## src/rtl/rst_seq_pkg.sv

```systemverilog
// rst_seq_pkg
//   Shared definitions for the reset sequencer: FSM state encoding,
//   minimum legal values for the block parameters and a small helper
//   used when sizing counters at elaboration time.
package rst_seq_pkg;

  typedef enum logic [1:0] {
    ST_RST    = 2'd0,
    ST_SEQ    = 2'd1,
    ST_DONE   = 2'd2,
    ST_SWHOLD = 2'd3
  } rst_state_e;

  localparam int MIN_SYNC_STAGES = 2;
  localparam int MIN_NUM_OUT     = 1;
  localparam int MIN_GAP_CYC     = 1;
  localparam int MIN_SW_HOLD_CYC = 1;

  function automatic int max_int(input int a, input int b);
    return (a > b) ? a : b;
  endfunction

endpackage

```

## src/rtl/rst_sync_chain.sv

```systemverilog
// rst_sync_chain
//   Asynchronous-assert / synchronous-release reset synchroniser.
//   The whole chain clears immediately when async_rst_n falls; after
//   async_rst_n rises a '1' ripples through, so sync_rst_n goes high on
//   the STAGES-th rising edge of clk.
// Ports
//   clk          in   sampling clock, rising edge
//   async_rst_n  in   asynchronous active-low reset
//   sync_rst_n   out  synchronised release (registered)
module rst_sync_chain
  import rst_seq_pkg::*;
#(
  parameter int STAGES = 2
) (
  input  logic clk,
  input  logic async_rst_n,
  output logic sync_rst_n
);

  generate
    if (STAGES < MIN_SYNC_STAGES) begin : g_bad_stages
      $error("rst_sync_chain: STAGES must be >= %0d", MIN_SYNC_STAGES);
    end
  endgenerate

  logic [STAGES-1:0] chain;

  always_ff @(posedge clk or negedge async_rst_n) begin
    if (!async_rst_n) begin
      chain <= '0;
    end else begin
      chain <= {chain[STAGES-2:0], 1'b1};
    end
  end

  assign sync_rst_n = chain[STAGES-1];

endmodule

```

## src/rtl/rst_sequencer.sv

```systemverilog
// rst_sequencer
//   Releases NUM_OUT active-low reset channels one after another,
//   GAP_CYC clk cycles apart, after the asynchronous reset has been
//   synchronised. A software request taken while fully released pulls
//   every channel low again for SW_HOLD_CYC cycles and then re-runs the
//   release sequence. Every output comes straight from a flop.
// Ports
//   clk          in   single clock, rising edge
//   async_rst_n  in   asynchronous active-low reset (immediate assert,
//                     synchronised release)
//   sw_rst_req   in   software reset request, honoured only in ST_DONE
//   rst_n_out    out  [NUM_OUT] per-channel active-low resets, bit 0 first
//   rst_done     out  high once every channel is released
//   busy         out  high whenever the FSM is not in ST_DONE
module rst_sequencer
  import rst_seq_pkg::*;
#(
  parameter int SYNC_STAGES = 2,
  parameter int NUM_OUT     = 4,
  parameter int GAP_CYC     = 8,
  parameter int SW_HOLD_CYC = 4
) (
  input  logic               clk,
  input  logic               async_rst_n,
  input  logic               sw_rst_req,
  output logic [NUM_OUT-1:0] rst_n_out,
  output logic               rst_done,
  output logic               busy
);

  generate
    if (SYNC_STAGES < MIN_SYNC_STAGES) begin : g_bad_sync
      $error("rst_sequencer: SYNC_STAGES must be >= %0d", MIN_SYNC_STAGES);
    end
    if (NUM_OUT < MIN_NUM_OUT) begin : g_bad_num_out
      $error("rst_sequencer: NUM_OUT must be >= %0d", MIN_NUM_OUT);
    end
    if (GAP_CYC < MIN_GAP_CYC) begin : g_bad_gap
      $error("rst_sequencer: GAP_CYC must be >= %0d", MIN_GAP_CYC);
    end
    if (SW_HOLD_CYC < MIN_SW_HOLD_CYC) begin : g_bad_hold
      $error("rst_sequencer: SW_HOLD_CYC must be >= %0d", MIN_SW_HOLD_CYC);
    end
  endgenerate

  localparam int CNT_W = $clog2(max_int(GAP_CYC, SW_HOLD_CYC) + 1);
  localparam int IDX_W = max_int(1, $clog2(NUM_OUT));

  // Terminal counts: the counter holds "edges elapsed - 1", so the
  // release happens on the edge where it already sits at N-1.
  localparam logic [CNT_W-1:0] GAP_LAST  = CNT_W'(GAP_CYC - 1);
  localparam logic [CNT_W-1:0] HOLD_LAST = CNT_W'(SW_HOLD_CYC - 1);
  localparam logic [IDX_W-1:0] IDX_LAST  = IDX_W'(NUM_OUT - 1);

  logic sync_rel;

  rst_sync_chain #(
    .STAGES (SYNC_STAGES)
  ) u_sync (
    .clk         (clk),
    .async_rst_n (async_rst_n),
    .sync_rst_n  (sync_rel)
  );

  rst_state_e         state_q, state_d;
  logic [CNT_W-1:0]   cnt_q,   cnt_d;
  logic [IDX_W-1:0]   idx_q,   idx_d;
  logic [IDX_W-1:0]   idx_inc;
  logic [NUM_OUT-1:0] out_q,   out_d;
  logic               done_q,  done_d;
  logic               busy_q,  busy_d;

  // idx_q is the most recently released channel.
  assign idx_inc = idx_q + 1'b1;

  always_ff @(posedge clk or negedge async_rst_n) begin
    if (!async_rst_n) begin
      state_q <= ST_RST;
      cnt_q   <= '0;
      idx_q   <= '0;
      out_q   <= '0;
      done_q  <= 1'b0;
      busy_q  <= 1'b1;
    end else begin
      state_q <= state_d;
      cnt_q   <= cnt_d;
      idx_q   <= idx_d;
      out_q   <= out_d;
      done_q  <= done_d;
      busy_q  <= busy_d;
    end
  end

  // Output flops are loaded from next-state values so each output
  // changes on the same edge as the state transition that causes it.
  always_comb begin
    state_d = state_q;
    cnt_d   = cnt_q;
    idx_d   = idx_q;
    out_d   = out_q;
    done_d  = done_q;

    unique case (state_q)
      ST_RST: begin
        if (sync_rel) begin
          cnt_d    = '0;
          idx_d    = '0;
          out_d    = '0;
          out_d[0] = 1'b1;
          if (NUM_OUT == 1) begin
            state_d = ST_DONE;
            done_d  = 1'b1;
          end else begin
            state_d = ST_SEQ;
          end
        end
      end

      ST_SEQ: begin
        if (cnt_q == GAP_LAST) begin
          cnt_d          = '0;
          idx_d          = idx_inc;
          out_d[idx_inc] = 1'b1;
          if (idx_inc == IDX_LAST) begin
            state_d = ST_DONE;
            done_d  = 1'b1;
          end
        end else begin
          cnt_d = cnt_q + 1'b1;
        end
      end

      ST_DONE: begin
        if (sw_rst_req) begin
          state_d = ST_SWHOLD;
          cnt_d   = '0;
          idx_d   = '0;
          out_d   = '0;
          done_d  = 1'b0;
        end
      end

      ST_SWHOLD: begin
        if (cnt_q == HOLD_LAST) begin
          cnt_d    = '0;
          idx_d    = '0;
          out_d[0] = 1'b1;
          if (NUM_OUT == 1) begin
            state_d = ST_DONE;
            done_d  = 1'b1;
          end else begin
            state_d = ST_SEQ;
          end
        end else begin
          cnt_d = cnt_q + 1'b1;
        end
      end

      default: begin
        state_d = ST_RST;
      end
    endcase

    busy_d = (state_d != ST_DONE);
  end

  assign rst_n_out = out_q;
  assign rst_done  = done_q;
  assign busy      = busy_q;

endmodule

```

## config.mk

```make
export PLATFORM = asap7
export DESIGN_NAME = rst_sequencer
export DESIGN_NICKNAME = d
export VERILOG_FILES = /design/src/rtl/rst_seq_pkg.sv /design/src/rtl/rst_sync_chain.sv /design/src/rtl/rst_sequencer.sv
export SDC_FILE = /design/constraint.sdc
export NUM_CORES = 1
export LEC_CHECK = 0
export ABC_AREA = 1
export ABC_CLOCK_PERIOD_IN_PS = 530
export BUFFER_PORTS_ARGS = -buffer_cell BUFx2_ASAP7_75t_R
export CORE_ASPECT_RATIO = 1.25
export CORE_MARGIN = 1.2
export CORE_UTILIZATION = 27
export CORNER = TC
export DETAILED_ROUTE_END_ITERATION = 8
export HOLD_SLACK_MARGIN = 6.0
export SLEW_MARGIN = 20
export SYNTH_ARGS = -nofsm -noshare
export SYNTH_HDL_FRONTEND = slang
export SYNTH_SLANG_ARGS = --single-unit
export TNS_END_PERCENT = 10
```

## constraint.sdc

```tcl
# times in ps, capacitances in fF
create_clock -name clk -period 530 [get_ports clk]
set_input_delay 53 -clock clk [delete_from_list [all_inputs] [get_ports clk]]
set_output_delay 53 -clock clk [all_outputs]
set_load 3 [all_outputs]
```

# [Word-level counts from Yosys, hierarchy flattened]
# Index checks and enable logic that the tools add are counted.
[word_totals] register_bits=16 input_bits=3
[op_classes] add_sub_neg=2 magnitude_cmp=2 n_eq_ne=12 muxes=27 bitwise=1 reduce_logical=8
[op_table] cell="$mux 4" n=6
[op_table] cell="$mux 2" n=9
[op_table] cell="$pmux 2 s4" n=2
[op_table] cell="$pmux 4 s4" n=1
[op_table] cell="$reduce_and 4->1" n=3
[op_table] cell="$ne 2x2->1 const B" n=5
[op_table] cell="$pmux 3 s3" n=1
[op_table] cell="$eq 2x2->1 const B" n=3
[op_table] cell="$mux 1" n=5
[op_table] cell="$add 4x1->4 const B" n=1
[op_table] cell="$eq 4x2->1 const B" n=1
[op_table] cell="$eq 4x3->1 const B" n=1
[op_table] cell="$or 4x4->4" n=1
[op_table] cell="$pmux 1 s4" n=1
[op_table] cell="$lt 2x3->1 const B" n=1
[op_table] cell="$reduce_bool 3->1" n=1
[op_table] cell="$add 2x1->2 const B" n=1
[op_table] cell="$demux 1 s2" n=1
[op_table] cell="$eq 2x1->1 const B" n=1
[op_table] cell="$ge 2x1->1 const B" n=1
[op_table] cell="$logic_not 2->1" n=1
[op_table] cell="$ne 2x1->1 const B" n=1
[op_table] cell="$pmux 1 s2" n=1
[op_table] cell="$reduce_and 2->1" n=1
[op_table] cell="2 further kinds" n=2

# [Logic depth before layout (Yosys ltp)]
# Gate-level depths: netlist (run 1).
[logic_depth] ltp_word=8 depth_mapped=7

# [Modules after synthesis]
# A second synthesis (run 1) with hierarchy kept.
[hier_totals] cells_unflattened=112 hier_area_um2=15.469
[by_module_without_submodules] module="rst_sequencer" instances=1 cells_each=107 area_per_inst_um2=14.522
[by_module_without_submodules] module="rst_sync_chain" instances=1 cells_each=5 area_per_inst_um2=0.948

# [Worst setup path after synthesis (run 1)]
# No wires, ideal clock.
[synth_path] kind="register -> register" start="reg state_q[0]" end="reg out_q[1], in the netlist rst_n_out[1]" setup_ps=23.2 arrival_time_ps=210.8 setup_slack_ps=296.0 stages_incl_launch_ff=8 n_path_buf=0 cell_sequence="DFFASRHQNx1 INVx4 NAND2x2 INVx2 OAI21x1 NAND2x1 OAI21x1 NAND2x1"
[synth_via] elab_chain_cells=3 elab_cells_between_ends=9 classes_between="eq/ne (5); mux (1); reduce/logical (3)"
[synth_lines] element="start: declaration" line="rst_sequencer.sv:65" source="rst_state_e state_q, state_d;"
[synth_lines] element="start signal: assignment" line="rst_sequencer.sv:85" source="state_q <= state_d;"
[synth_lines] element="$eq 2x1->1, or another cell as far along" line="rst_sequencer.sv:103" source="unique case (state_q)"
[synth_lines] element="$ne 2x2->1 (no line), or another cell as far along"
[synth_lines] element="$reduce_and 4->1 (no line)"
[synth_lines] element="end signal: assignment" line="rst_sequencer.sv:88" source="out_q <= out_d;"
[synth_lines] element="end: declaration" line="rst_sequencer.sv:69" source="logic [NUM_OUT-1:0] out_q, out_d;"
# Parallel ways exist; a longest one is shown, timed or not.
# A chain may end at the register's enable or synchronous reset.

# [Final worst setup path (run 1)]
[layout_path] start="reg state_q[0]" end="reg out_q[0], in the netlist rst_n_out[0]"
[layout_via] elab_chain_cells=3 elab_cells_between_ends=10 classes_between="eq/ne (7); mux (1); reduce/logical (2)"
[layout_lines] element="$eq 2x2->1, or another cell as far along" line="rst_sequencer.sv:103"
[layout_lines] element="$ne 2x2->1 (no line) / $ne 2x1->1 (equally long branches)"
[layout_lines] element="$reduce_and 4->1 (no line)"
# Parallel ways exist; a longest one is shown, timed or not.

==> impl_metrics.py, run 1 <==
metrics = {
    "logic_synthesis": {
        "ys_seq_area_share_pct": 40.9,
        "synth_commonest_cells": "21 x NAND2x1, 17 x INVx1, 16 x DFFASRHQNx1",
        "synth_area_um2": 14.8,
        "synth-seq-cells": 16,
        "synth-async-reset-ratio_pct": 100,
        "synth_area_leader_cell": "DFFASRHQNx1",
        "ys_types": 21,
        "yosysWarnings": 1,
        "synth_cells": 109,
        "yosys.area.top_type_share_pct": 40.9,
        "synth_area_leaders": "DFFASRHQNx1 41%, NAND2x1 12%, OAI21x1 7.1%",
        "ys.flop_type": "DFFASRHQNx1",
        "syn_avg_cell_area_um2": 0.136,
        "synth.most_common_cell": "NAND2x1",
    },
    "pwr": {
        "power_frac_seq_pct": 32.0,
        "p_comb_share_pct": 56.3,
        "p_switching_mw": 0.0990,
        "sw_frac_of_total_pct": 47.7,
        "power_leakage_nw": 10.8,
        "p_int_mw": 0.109,
        "clkPwrFrac_pct": 11.7,
        "power_density_nw_per_um2": 11500,
        "peakVddDrop_mv": 1.66,
    },
    "critical_path": {
        "criticalPathCategory": "flip-flop to flip-flop",
        "critPathLaunch": "state_q[0]$_DFF_PN0_",
        "critPathRequiredTime_ps": 571,
        "r2r-start": "state_q[0]$_DFF_PN0_",
        "startpoint_type": "flip-flop",
        "end_kind": "flip-flop",
        "slowest_delay_ps": 96,
        "cpMaxStageDelayCell": "DFFASRHQNx1",
        "path_cells": "NAND2x2 > NOR2x1 > NOR2x2 > INVx2 > OAI21x1 > NAND2x1",
        "cp_top_family": "simple AND/OR/NAND/NOR gates",
        "crit_fanout": 13,
        "critical_path_arrival_ps": 316,
        "critPathBufInv": 1,
    },
    "timing": {
        "setup_viol_count_final": 0,
        "finalHoldViolCount": 0,
        "timing.final.ws_setup_ps": 255,
        "fin_skew_ps": 3.23,
        "max_slew_margin_pct": 73.3,
        "tightest_slew_ps": 85.4,
        "fin_crit_ps": 275,
        "rsz0062_at_grt": "false",
        "max_clock_freq_mhz": 3630,
        "min_period_over_period_pct": 52.0,
        "drv_slew": 0,
        "tns_ps": 0,
    },
    "hold_path": {
        "hold_class": "primary input to async pin",
    },
    "finish": {
        "ff_latch_area_um2": 6.07,
        "area.growth.synth_to_final_pct": 21.5,
        "finalNonFillerCells": 195,
        "fin_nets": 139,
        "multi_input_area_um2": 7.48,
        "num_antenna_cells": 0,
        "drive_gt1_share_pct": 20.7,
        "finalInstanceArea_um2": 18.0,
        "fillers": 271,
    },
    "die": {
        "die_height_um": 10.7,
        "coreArea_um2": 52.9,
        "die_area_um2": 96.5,
        "rows": 30,
        "die_w_um": 9.03,
        "initial_core_util_pct": 28.0,
        "io_pins": 9,
    },
    "route": {
        "drc": 0,
        "wl_um": 238,
        "first_pass_iters": 3,
        "vias_per_cell": 4.87,
        "m3_length_um": 138,
        "wl_m2_um": 85,
        "ant_nets": 0,
        "wl_per_cell_um": 1.22,
        "wl_m4_um": 11,
        "vias": 950,
        "drtIter0Drc": 15,
    },
    "global_route": {
        "overflow": 0,
        "grt_max_degree": 17,
        "grt_pass1_vias": 898,
        "grt_pass1_wl_um": 399,
        "grt_usage_pct": 3.27,
    },
    "place": {
        "placement.io_buffers": 8,
        "dp_hpwl_um": 194,
        "gp_congestion": 0.472,
        "dp.cells": 191,
        "post-place-ws_ps": 259,
        "place_area_um2": 17.6,
    },
    "flow_run": {
        "cap_violations": 0,
    },
    "clock_network": {
        "clock_path_buffers": 2,
        "cts_sinks": 16,
        "path_clk_slew_ps": 30,
        "insertion_delay_ps": 45,
        "cts_buffers": 3,
        "htree_levels": 1,
        "postCtsResizedCells": 0,
        "cts_tree": "built",
        "cts-root-buf": "BUFx2",
        "cts_hold_buf": 0,
        "cts_setup_buffers": 0,
    },
    "status": {
        "status": "finished clean",
    },
}
## state kept, by name, summed over array words and instances (netlist names)
name / flops
busy: 1
rst_done: 1
cnt_q: 4
idx_q: 2
rst_n_out: 4
u_sync.chain: 2
state_q: 2
## cell type report
| type | instances | area share (%) |
|---|---|---|
| clock buffer | 4 | 2.18 |
| timing repair buffer | 8 | 3.24 |
| multi-input combinational | 69 | 41.5 |
| inverter | 21 | 5.58 |
| sequential | 16 | 33.7 |
| tap | 60 | 9.71 |
| tie | 17 | 4.13 |
## per-stage QoR
stage	hold slack [ps]	utilization, %	total power [mW]
2_1_floorplan	26.3	-	0.171
3_3_place_gp	47.4	33.3	0.185
3_5_place_dp	48.3	33.3	0.186
4_1_cts	10.7	34.0	0.209
5_1_grt	9.49	34.0	0.217
6_report	9.39	34.0	0.208
## worst reg2reg max path, stage by stage (launching register included)
cell,delay [ps]
DFFASRHQNx1,96
NAND2x2,38
NOR2x1,23
NOR2x2,43
INVx2,38
OAI21x1,23
NAND2x1,11
## layout by cell type (no fill, tap or decap), drive strengths merged, types with 4 or more instances in the layout
master / n
NAND2: 23
INV: 21
TIEHI: 17
DFFASRHQN: 16
BUF: 12
NOR2: 10
OAI21: 9
NAND3: 6
AOI21: 5
OA21: 4
AO21: 4
## power groups by stage
| stage | combinational, mW | sequential (mW) | clock, mW |
|---|---|---|---|
| after floorplan | 0.107 | 0.0642 | 0 |
| after global placement | 0.117 | 0.0677 | 0 |
| after detailed placement | 0.118 | 0.0678 | 0 |
| after CTS | 0.118 | 0.0666 | 0.0246 |
| after global routing | 0.124 | 0.0675 | 0.0256 |
| final | 0.117 | 0.0664 | 0.0242 |
## logic make-up (layout without fill, tap and decap cells)
logic type                Yosys count  count (layout)  share of synthesized area, %
AOI/OAI and AO/OA                  25              25                          19.1
xor gates and xnor gates            1               1                          1.08
other                               1              17                         0.295
buffers and inverters              23              33                          8.36
DFF                                16              16                          40.9
and+or+nand+nor                    43              43                          30.3
## path summary, 6_finish.rpt
check                           slack, ps  cells past startpoint                         to
worst max-delay path                  255                      6   rst_n_out[0]$_DFFE_PN0P_
worst min-delay path                    9                      1       state_q[0]$_DFF_PN0_
worst max register to register        255                      6   rst_n_out[0]$_DFFE_PN0P_
worst min register to register         46                      1  u_sync.chain[1]$_DFF_PN0_
max in group asynchronous             478                      1             busy$_DFF_PN1_
min in group clk                       33                      3       rst_done$_DFFE_PN0P_
## per-layer routing
metal	share of wire, %	global-route usage (%)
M6	0	0
M4	4.6	1.14
M5	1.7	0.713
M3	58	7.42
M7	0	0
M2	36	6.43
No activity file was read; power rests on OpenSTA's default activity.
==> run 2, diff against run 1 <==
--- a/config.mk
+++ b/config.mk
@@ -6,7 +6,7 @@
 export NUM_CORES = 1
 export LEC_CHECK = 0
 export ABC_AREA = 1
-export ABC_CLOCK_PERIOD_IN_PS = 530
+export ABC_CLOCK_PERIOD_IN_PS = 230
 export BUFFER_PORTS_ARGS = -buffer_cell BUFx2_ASAP7_75t_R
 export CORE_ASPECT_RATIO = 1.25
 export CORE_MARGIN = 1.2
==> constraint.sdc (replaced) <==
# times in ps, capacitances in fF
create_clock -name clk -period 230 [get_ports clk]
set_input_delay 23 -clock clk [delete_from_list [all_inputs] [get_ports clk]]
set_output_delay 23 -clock clk [all_outputs]
set_load 3 [all_outputs]
==> run 2 against run 1 <==
Combinational power increased to 2.7 times the previous value. Register-to-register slack worse by 240 ps. First-iteration DRC count fell by 40%. Core utilization grew 3.7 points. Largest power group unchanged. Maximum frequency is 26% higher. Largest cell class unchanged. Hold slack got worse by 1.1 ps. Total power rose to 2.5 times the previous value. Sequential share of layout area shrank 3.3 points. Worst setup slack got worse by 240 ps. Clock skew decreased by 0.16 ps. Final area rose by 11%.
==> impl_metrics.py, run 2 (synthesis gave the netlist of run 1 again) <==
metrics = {
    "route": {
        "drc": 0,
        "wl_per_cell_um": 1.20,
        "ant_nets": 0,
        "wl_um": 260,
        "vias_per_cell": 4.81,
        "drtIter0Drc": 9,
        "vias": 1044,
        "first_pass_iters": 2,
    },
    "finish": {
        "final_cell_mix": "21 x NAND2x1, 17 x INVx1, 17 x TIEHIx1",
        "area.growth.synth_to_final_pct": 34.9,
        "fin_nets": 161,
        "num_antenna_cells": 0,
        "final_common_cell": "NAND2x1",
        "drive_gt1_share_pct": 31.8,
        "fillers": 262,
    },
    "die": {
        "die_area_um2": 96.5,
        "die_w_um": 9.03,
        "io_pins": 9,
        "coreArea_um2": 52.9,
        "rows": 30,
        "die_height_um": 10.7,
        "initial_core_util_pct": 28.0,
    },
    "clock_network": {
        "path_clk_slew_ps": 29,
        "cts-root-buf": "BUFx2",
        "cts_buffers": 3,
        "htree_levels": 1,
        "insertion_delay_ps": 44,
        "cts_tree": "built",
        "cts_sinks": 16,
        "clock_path_buffers": 2,
    },
    "pwr": {
        "peakVddDrop_mv": 4.07,
        "total_power_mw": 0.520,
        "power_leakage_nw": 14.3,
        "power_density_nw_per_um2": 26000,
    },
    "critical_path": {
        "r2r-end": "rst_n_out[3]$_DFFE_PN0P_",
        "r2r_slack_ps": 11,
        "startpoint_type": "flip-flop",
        "critical_path_arrival_ps": 247,
        "r2r-start": "state_q[0]$_DFF_PN0_",
        "critPathRequiredTime_ps": 258,
        "end_kind": "flip-flop",
        "worstRegToRegCells": 8,
        "crit_fanout": 5,
        "criticalPathCategory": "flip-flop to flip-flop",
    },
    "timing": {
        "finalHoldViolCount": 0,
        "fin_skew_ps": 3.07,
        "rsz0062_at_grt": "false",
        "drv_slew": 0,
        "fin_crit_ps": 219,
        "min_period_over_period_pct": 95.3,
        "tns_ps": 0,
        "max_clock_freq_mhz": 4560,
        "tightest_slew_ps": 67.6,
        "timing.final.ws_setup_ps": 10.8,
        "setup_viol_count_final": 0,
        "hold_ws_ps": 8.29,
        "max_slew_margin_pct": 78.9,
    },
    "place": {
        "post-place-ws_ps": 6.25,
        "placement.io_buffers": 8,
        "dp_hpwl_um": 197,
        "gp_congestion": 0.487,
    },
    "global_route": {
        "grt_max_degree": 16,
        "grt_pass1_vias": 1029,
        "grt_usage_pct": 3.68,
        "overflow": 0,
        "grt_pass1_wl_um": 452,
    },
    "flow_run": {
        "cap_violations": 0,
    },
    "hold_path": {
        "hold_class": "primary input to async pin",
    },
    "status": {
        "status": "finished clean",
    },
}
[run 2: power by group]
group	switching, mW	internal (mW)
clock network	0.0271	0.0280
registers	0.0250	0.121
logic	0.185	0.134
[run 2: cell type report]
| type | instances | area [um2] | area share, % |
|---|---|---|---|
| flip-flops and latches | 16 | 6.07 | 30.3 |
| tie cells | 17 | 0.744 | 3.72 |
| well taps | 60 | 1.75 | 8.75 |
| clock buffers | 4 | 0.394 | 1.97 |
| multi-input cells | 69 | 7.48 | 37.4 |
| repair buffers | 30 | 2.55 | 12.8 |
| inverters | 21 | 1.02 | 5.10 |
[run 2: timing repair]
action / in CTS / in global routing
gates resized for setup: 0 / 1
hold buffers: 5 / 0
setup buffers: 0 / 8
endpoints found under the setup margin: 0 / 7
hold endpoints to repair: 17 / 0
[run 2: stage by stage]
stage	area [um2]	std cells	util, %
detailed placement	18.5	200	35.0
global route	20.0	217	37.8
floorplan	15.5	125	-
CTS	19.3	209	36.4
finish	20.0	217	37.8
global placement	18.5	200	35.0
[run 2: worst max path at each step]
stage	start	end	slack, ps
final	state_q[0]$_DFF_PN0_	rst_n_out[3]$_DFFE_PN0P_	11
after global routing	state_q[1]$_DFF_PN0_	idx_q[1]$_DFFE_PN0P_	0.9
after CTS	cnt_q[2]$_DFFE_PN0P_	rst_n_out[0]$_DFFE_PN0P_	3
after detailed placement	cnt_q[2]$_DFFE_PN0P_	rst_n_out[3]$_DFFE_PN0P_	6
after global placement	state_q[1]$_DFF_PN0_	rst_n_out[0]$_DFFE_PN0P_	10
after floorplan	state_q[0]$_DFF_PN0_	rst_n_out[1]$_DFFE_PN0P_	-4
[run 2: critical path, stage by stage, from the launching register on]
cell	delay, ps
DFFASRHQNx1	64
BUFx6f	25
INVx4	10
NAND2x2	15
BUFx3	22
BUFx3	22
AOI21x1	16
NAND3x1	13
NAND2x1	12
[run 2: routing by layer]
metal | track usage [%] | vias up | routed length, um
M5 | 2.00 | 0 | 11
M2 | 7.35 | 581 | 95
M7 | 0 | - | 0
M4 | 0.480 | 9 | 11
M3 | 7.98 | 37 | 141
M6 | 0 | 0 | 0
M1 | - | 417 | -
==> run 3, diff against run 2 <==
--- a/config.mk
+++ b/config.mk
@@ -9,7 +9,6 @@
 export ABC_CLOCK_PERIOD_IN_PS = 230
 export BUFFER_PORTS_ARGS = -buffer_cell BUFx2_ASAP7_75t_R
 export CORE_ASPECT_RATIO = 1.25
-export CORE_MARGIN = 1.2
 export CORE_UTILIZATION = 27
 export CORNER = TC
 export DETAILED_ROUTE_END_ITERATION = 8
==> run 3 against run 2 <==
Die area is 8.0% lower. Clock-buffer cell count stayed put. Final cell count fell by 3.2%. Clock skew grew 0.20 ps. Sequential cell count did not move. Sequential share of layout area grew 0.91 points. Worst setup slack worse by 0.33 ps. Final area down 2.9%. Register-to-register slack hardly changed. Highest routed layer unchanged.
==> impl_metrics.py, run 3 (synthesis gave the netlist of run 1 again) <==
metrics = {
    "timing": {
        "finalHoldViolCount": 0,
        "fin_skew_ps": 3.27,
        "max_clock_freq_mhz": 4560,
        "timing.final.ws_setup_ps": 10.5,
        "drv_slew": 0,
        "max_slew_margin_pct": 77.7,
        "rsz0062_at_grt": "false",
        "setup_viol_count_final": 0,
        "tightest_slew_ps": 71.4,
        "fin_crit_ps": 220,
        "min_period_over_period_pct": 95.4,
        "hold_ws_ps": 10.4,
    },
    "die": {
        "die_area_um2": 88.7,
        "initial_core_util_pct": 27.8,
        "rows": 30,
        "io_pins": 9,
        "coreArea_um2": 53.4,
        "die_height_um": 10.3,
        "die_w_um": 8.63,
    },
    "clock_network": {
        "cts-root-buf": "BUFx2",
        "path_clk_slew_ps": 30,
        "insertion_delay_ps": 44,
        "htree_levels": 1,
        "clock_path_buffers": 2,
        "cts_tree": "built",
        "cts_buffers": 3,
        "cts_sinks": 16,
    },
    "route": {
        "drtIter0Drc": 25,
        "drc": 0,
        "first_pass_iters": 2,
        "vias_per_cell": 4.68,
        "ant_nets": 0,
        "wl_m4_um": 13,
        "wl_um": 247,
        "vias": 983,
        "wl_per_cell_um": 1.18,
        "wl_m2_um": 90,
        "m3_length_um": 135,
    },
    "pwr": {
        "power_frac_seq_pct": 28.7,
        "power_density_nw_per_um2": 26100,
        "power_leakage_nw": 13.4,
        "peakVddDrop_mv": 3.39,
        "clkPwrFrac_pct": 10.9,
        "p_int_mw": 0.273,
        "sw_frac_of_total_pct": 46.2,
        "p_switching_mw": 0.234,
        "p_comb_share_pct": 60.4,
    },
    "finish": {
        "finalNonFillerCells": 210,
        "fillers": 261,
        "final_common_cell": "NAND2x1",
        "final_cell_mix": "21 x NAND2x1, 17 x INVx1, 17 x TIEHIx1",
        "ff_latch_area_um2": 6.07,
        "num_antenna_cells": 0,
        "area.growth.synth_to_final_pct": 31.0,
        "multi_input_area_um2": 7.48,
        "fin_nets": 154,
        "drive_gt1_share_pct": 28.7,
    },
    "global_route": {
        "grt_usage_pct": 3.71,
        "grt_pass1_wl_um": 425,
        "overflow": 0,
        "grt_pass1_vias": 1000,
        "grt_max_degree": 17,
    },
    "critical_path": {
        "critical_path_arrival_ps": 247,
        "r2r-end": "rst_n_out[0]$_DFFE_PN0P_",
        "startpoint_type": "flip-flop",
        "r2r_slack_ps": 10,
        "crit_fanout": 6,
        "critPathRequiredTime_ps": 258,
        "end_kind": "flip-flop",
        "r2r-start": "state_q[1]$_DFF_PN0_",
        "worstRegToRegCells": 7,
        "critPathLaunch": "state_q[1]$_DFF_PN0_",
        "criticalPathCategory": "flip-flop to flip-flop",
    },
    "place": {
        "post-place-ws_ps": -3.19,
        "dp.cells": 201,
        "gp_congestion": 0.500,
        "dp_hpwl_um": 203,
        "placement.io_buffers": 8,
    },
    "status": {
        "status": "finished clean",
    },
    "hold_path": {
        "hold_class": "primary input to async pin",
    },
    "flow_run": {
        "cap_violations": 0,
    },
}
[run 3: changes by cell type in the layout (fill, tap and decap cells not counted)]
cell	change
BUFx3	-5
BUFx2	-2
[run 3: metal layers]
metal,track usage (%),vias to the layer above,share of wire (%)
M3,8.16,25,55
M7,0,-,0
M5,1.65,0,3.2
M6,0,0,0
M2,7.01,546,36
M4,1.14,9,5.3
M1,-,403,-
[run 3: power groups by stage]
stage	Combinational [mW]	Clock [mW]	Sequential, mW
floorplan	0.246	0	0.148
global placement	0.296	0	0.150
detailed placement	0.300	0	0.150
CTS	0.307	0.0559	0.146
global route	0.322	0.0582	0.148
finish	0.306	0.0551	0.146
[run 3: critical path, cell delays in order, from the launching register on]
cell and delay [ps]:
DFFASRHQNx1 74, BUFx3 30, NAND2x2 17, BUFx3 31, NAND2x1 14, OAI21x1 10, NAND3x1 14, NAND2x1 12
[run 3: area by class of cell]
type	instances	area share (%)
tie	17	3.83
tap	60	9.01
clock buffer	4	2.03
multi-input combinational	69	38.5
sequential	16	31.2
inverter	21	5.26
timing repair buffer	23	10.1
[run 3: per-stage QoR]
stage	cell area, um2	setup TNS (ps)	power [mW]	util [%]
3_3_place_gp	18.6	0	0.446	34.8
5_1_grt	19.4	0	0.528	36.4
6_report	19.4	0	0.507	36.4
3_5_place_dp	18.6	-9.04	0.451	34.8
2_1_floorplan	15.5	-23.4	0.394	-
4_1_cts	19.3	0	0.508	36.2
[run 3: worst max path at each step]
| stage | endpoint | cells after the start |
|---|---|---|
| global route | rst_n_out[0]$_DFFE_PN0P_ | 7 |
| CTS | idx_q[1]$_DFFE_PN0P_ | 7 |
| global placement | idx_q[0]$_DFFE_PN0P_ | 6 |
| floorplan | rst_n_out[1]$_DFFE_PN0P_ | 7 |
| detailed placement | idx_q[0]$_DFFE_PN0P_ | 6 |
| finish | rst_n_out[0]$_DFFE_PN0P_ | 7 |
[run 3: what timing repair did]
| action | in CTS | in global routing |
|---|---|---|
| resized for setup | 0 | 1 |
| hold buffers | 3 | 0 |
| setup endpoints to repair | 6 | 6 |
| hold endpoints to repair | 17 | 0 |
| setup buffers | 1 | 1 |
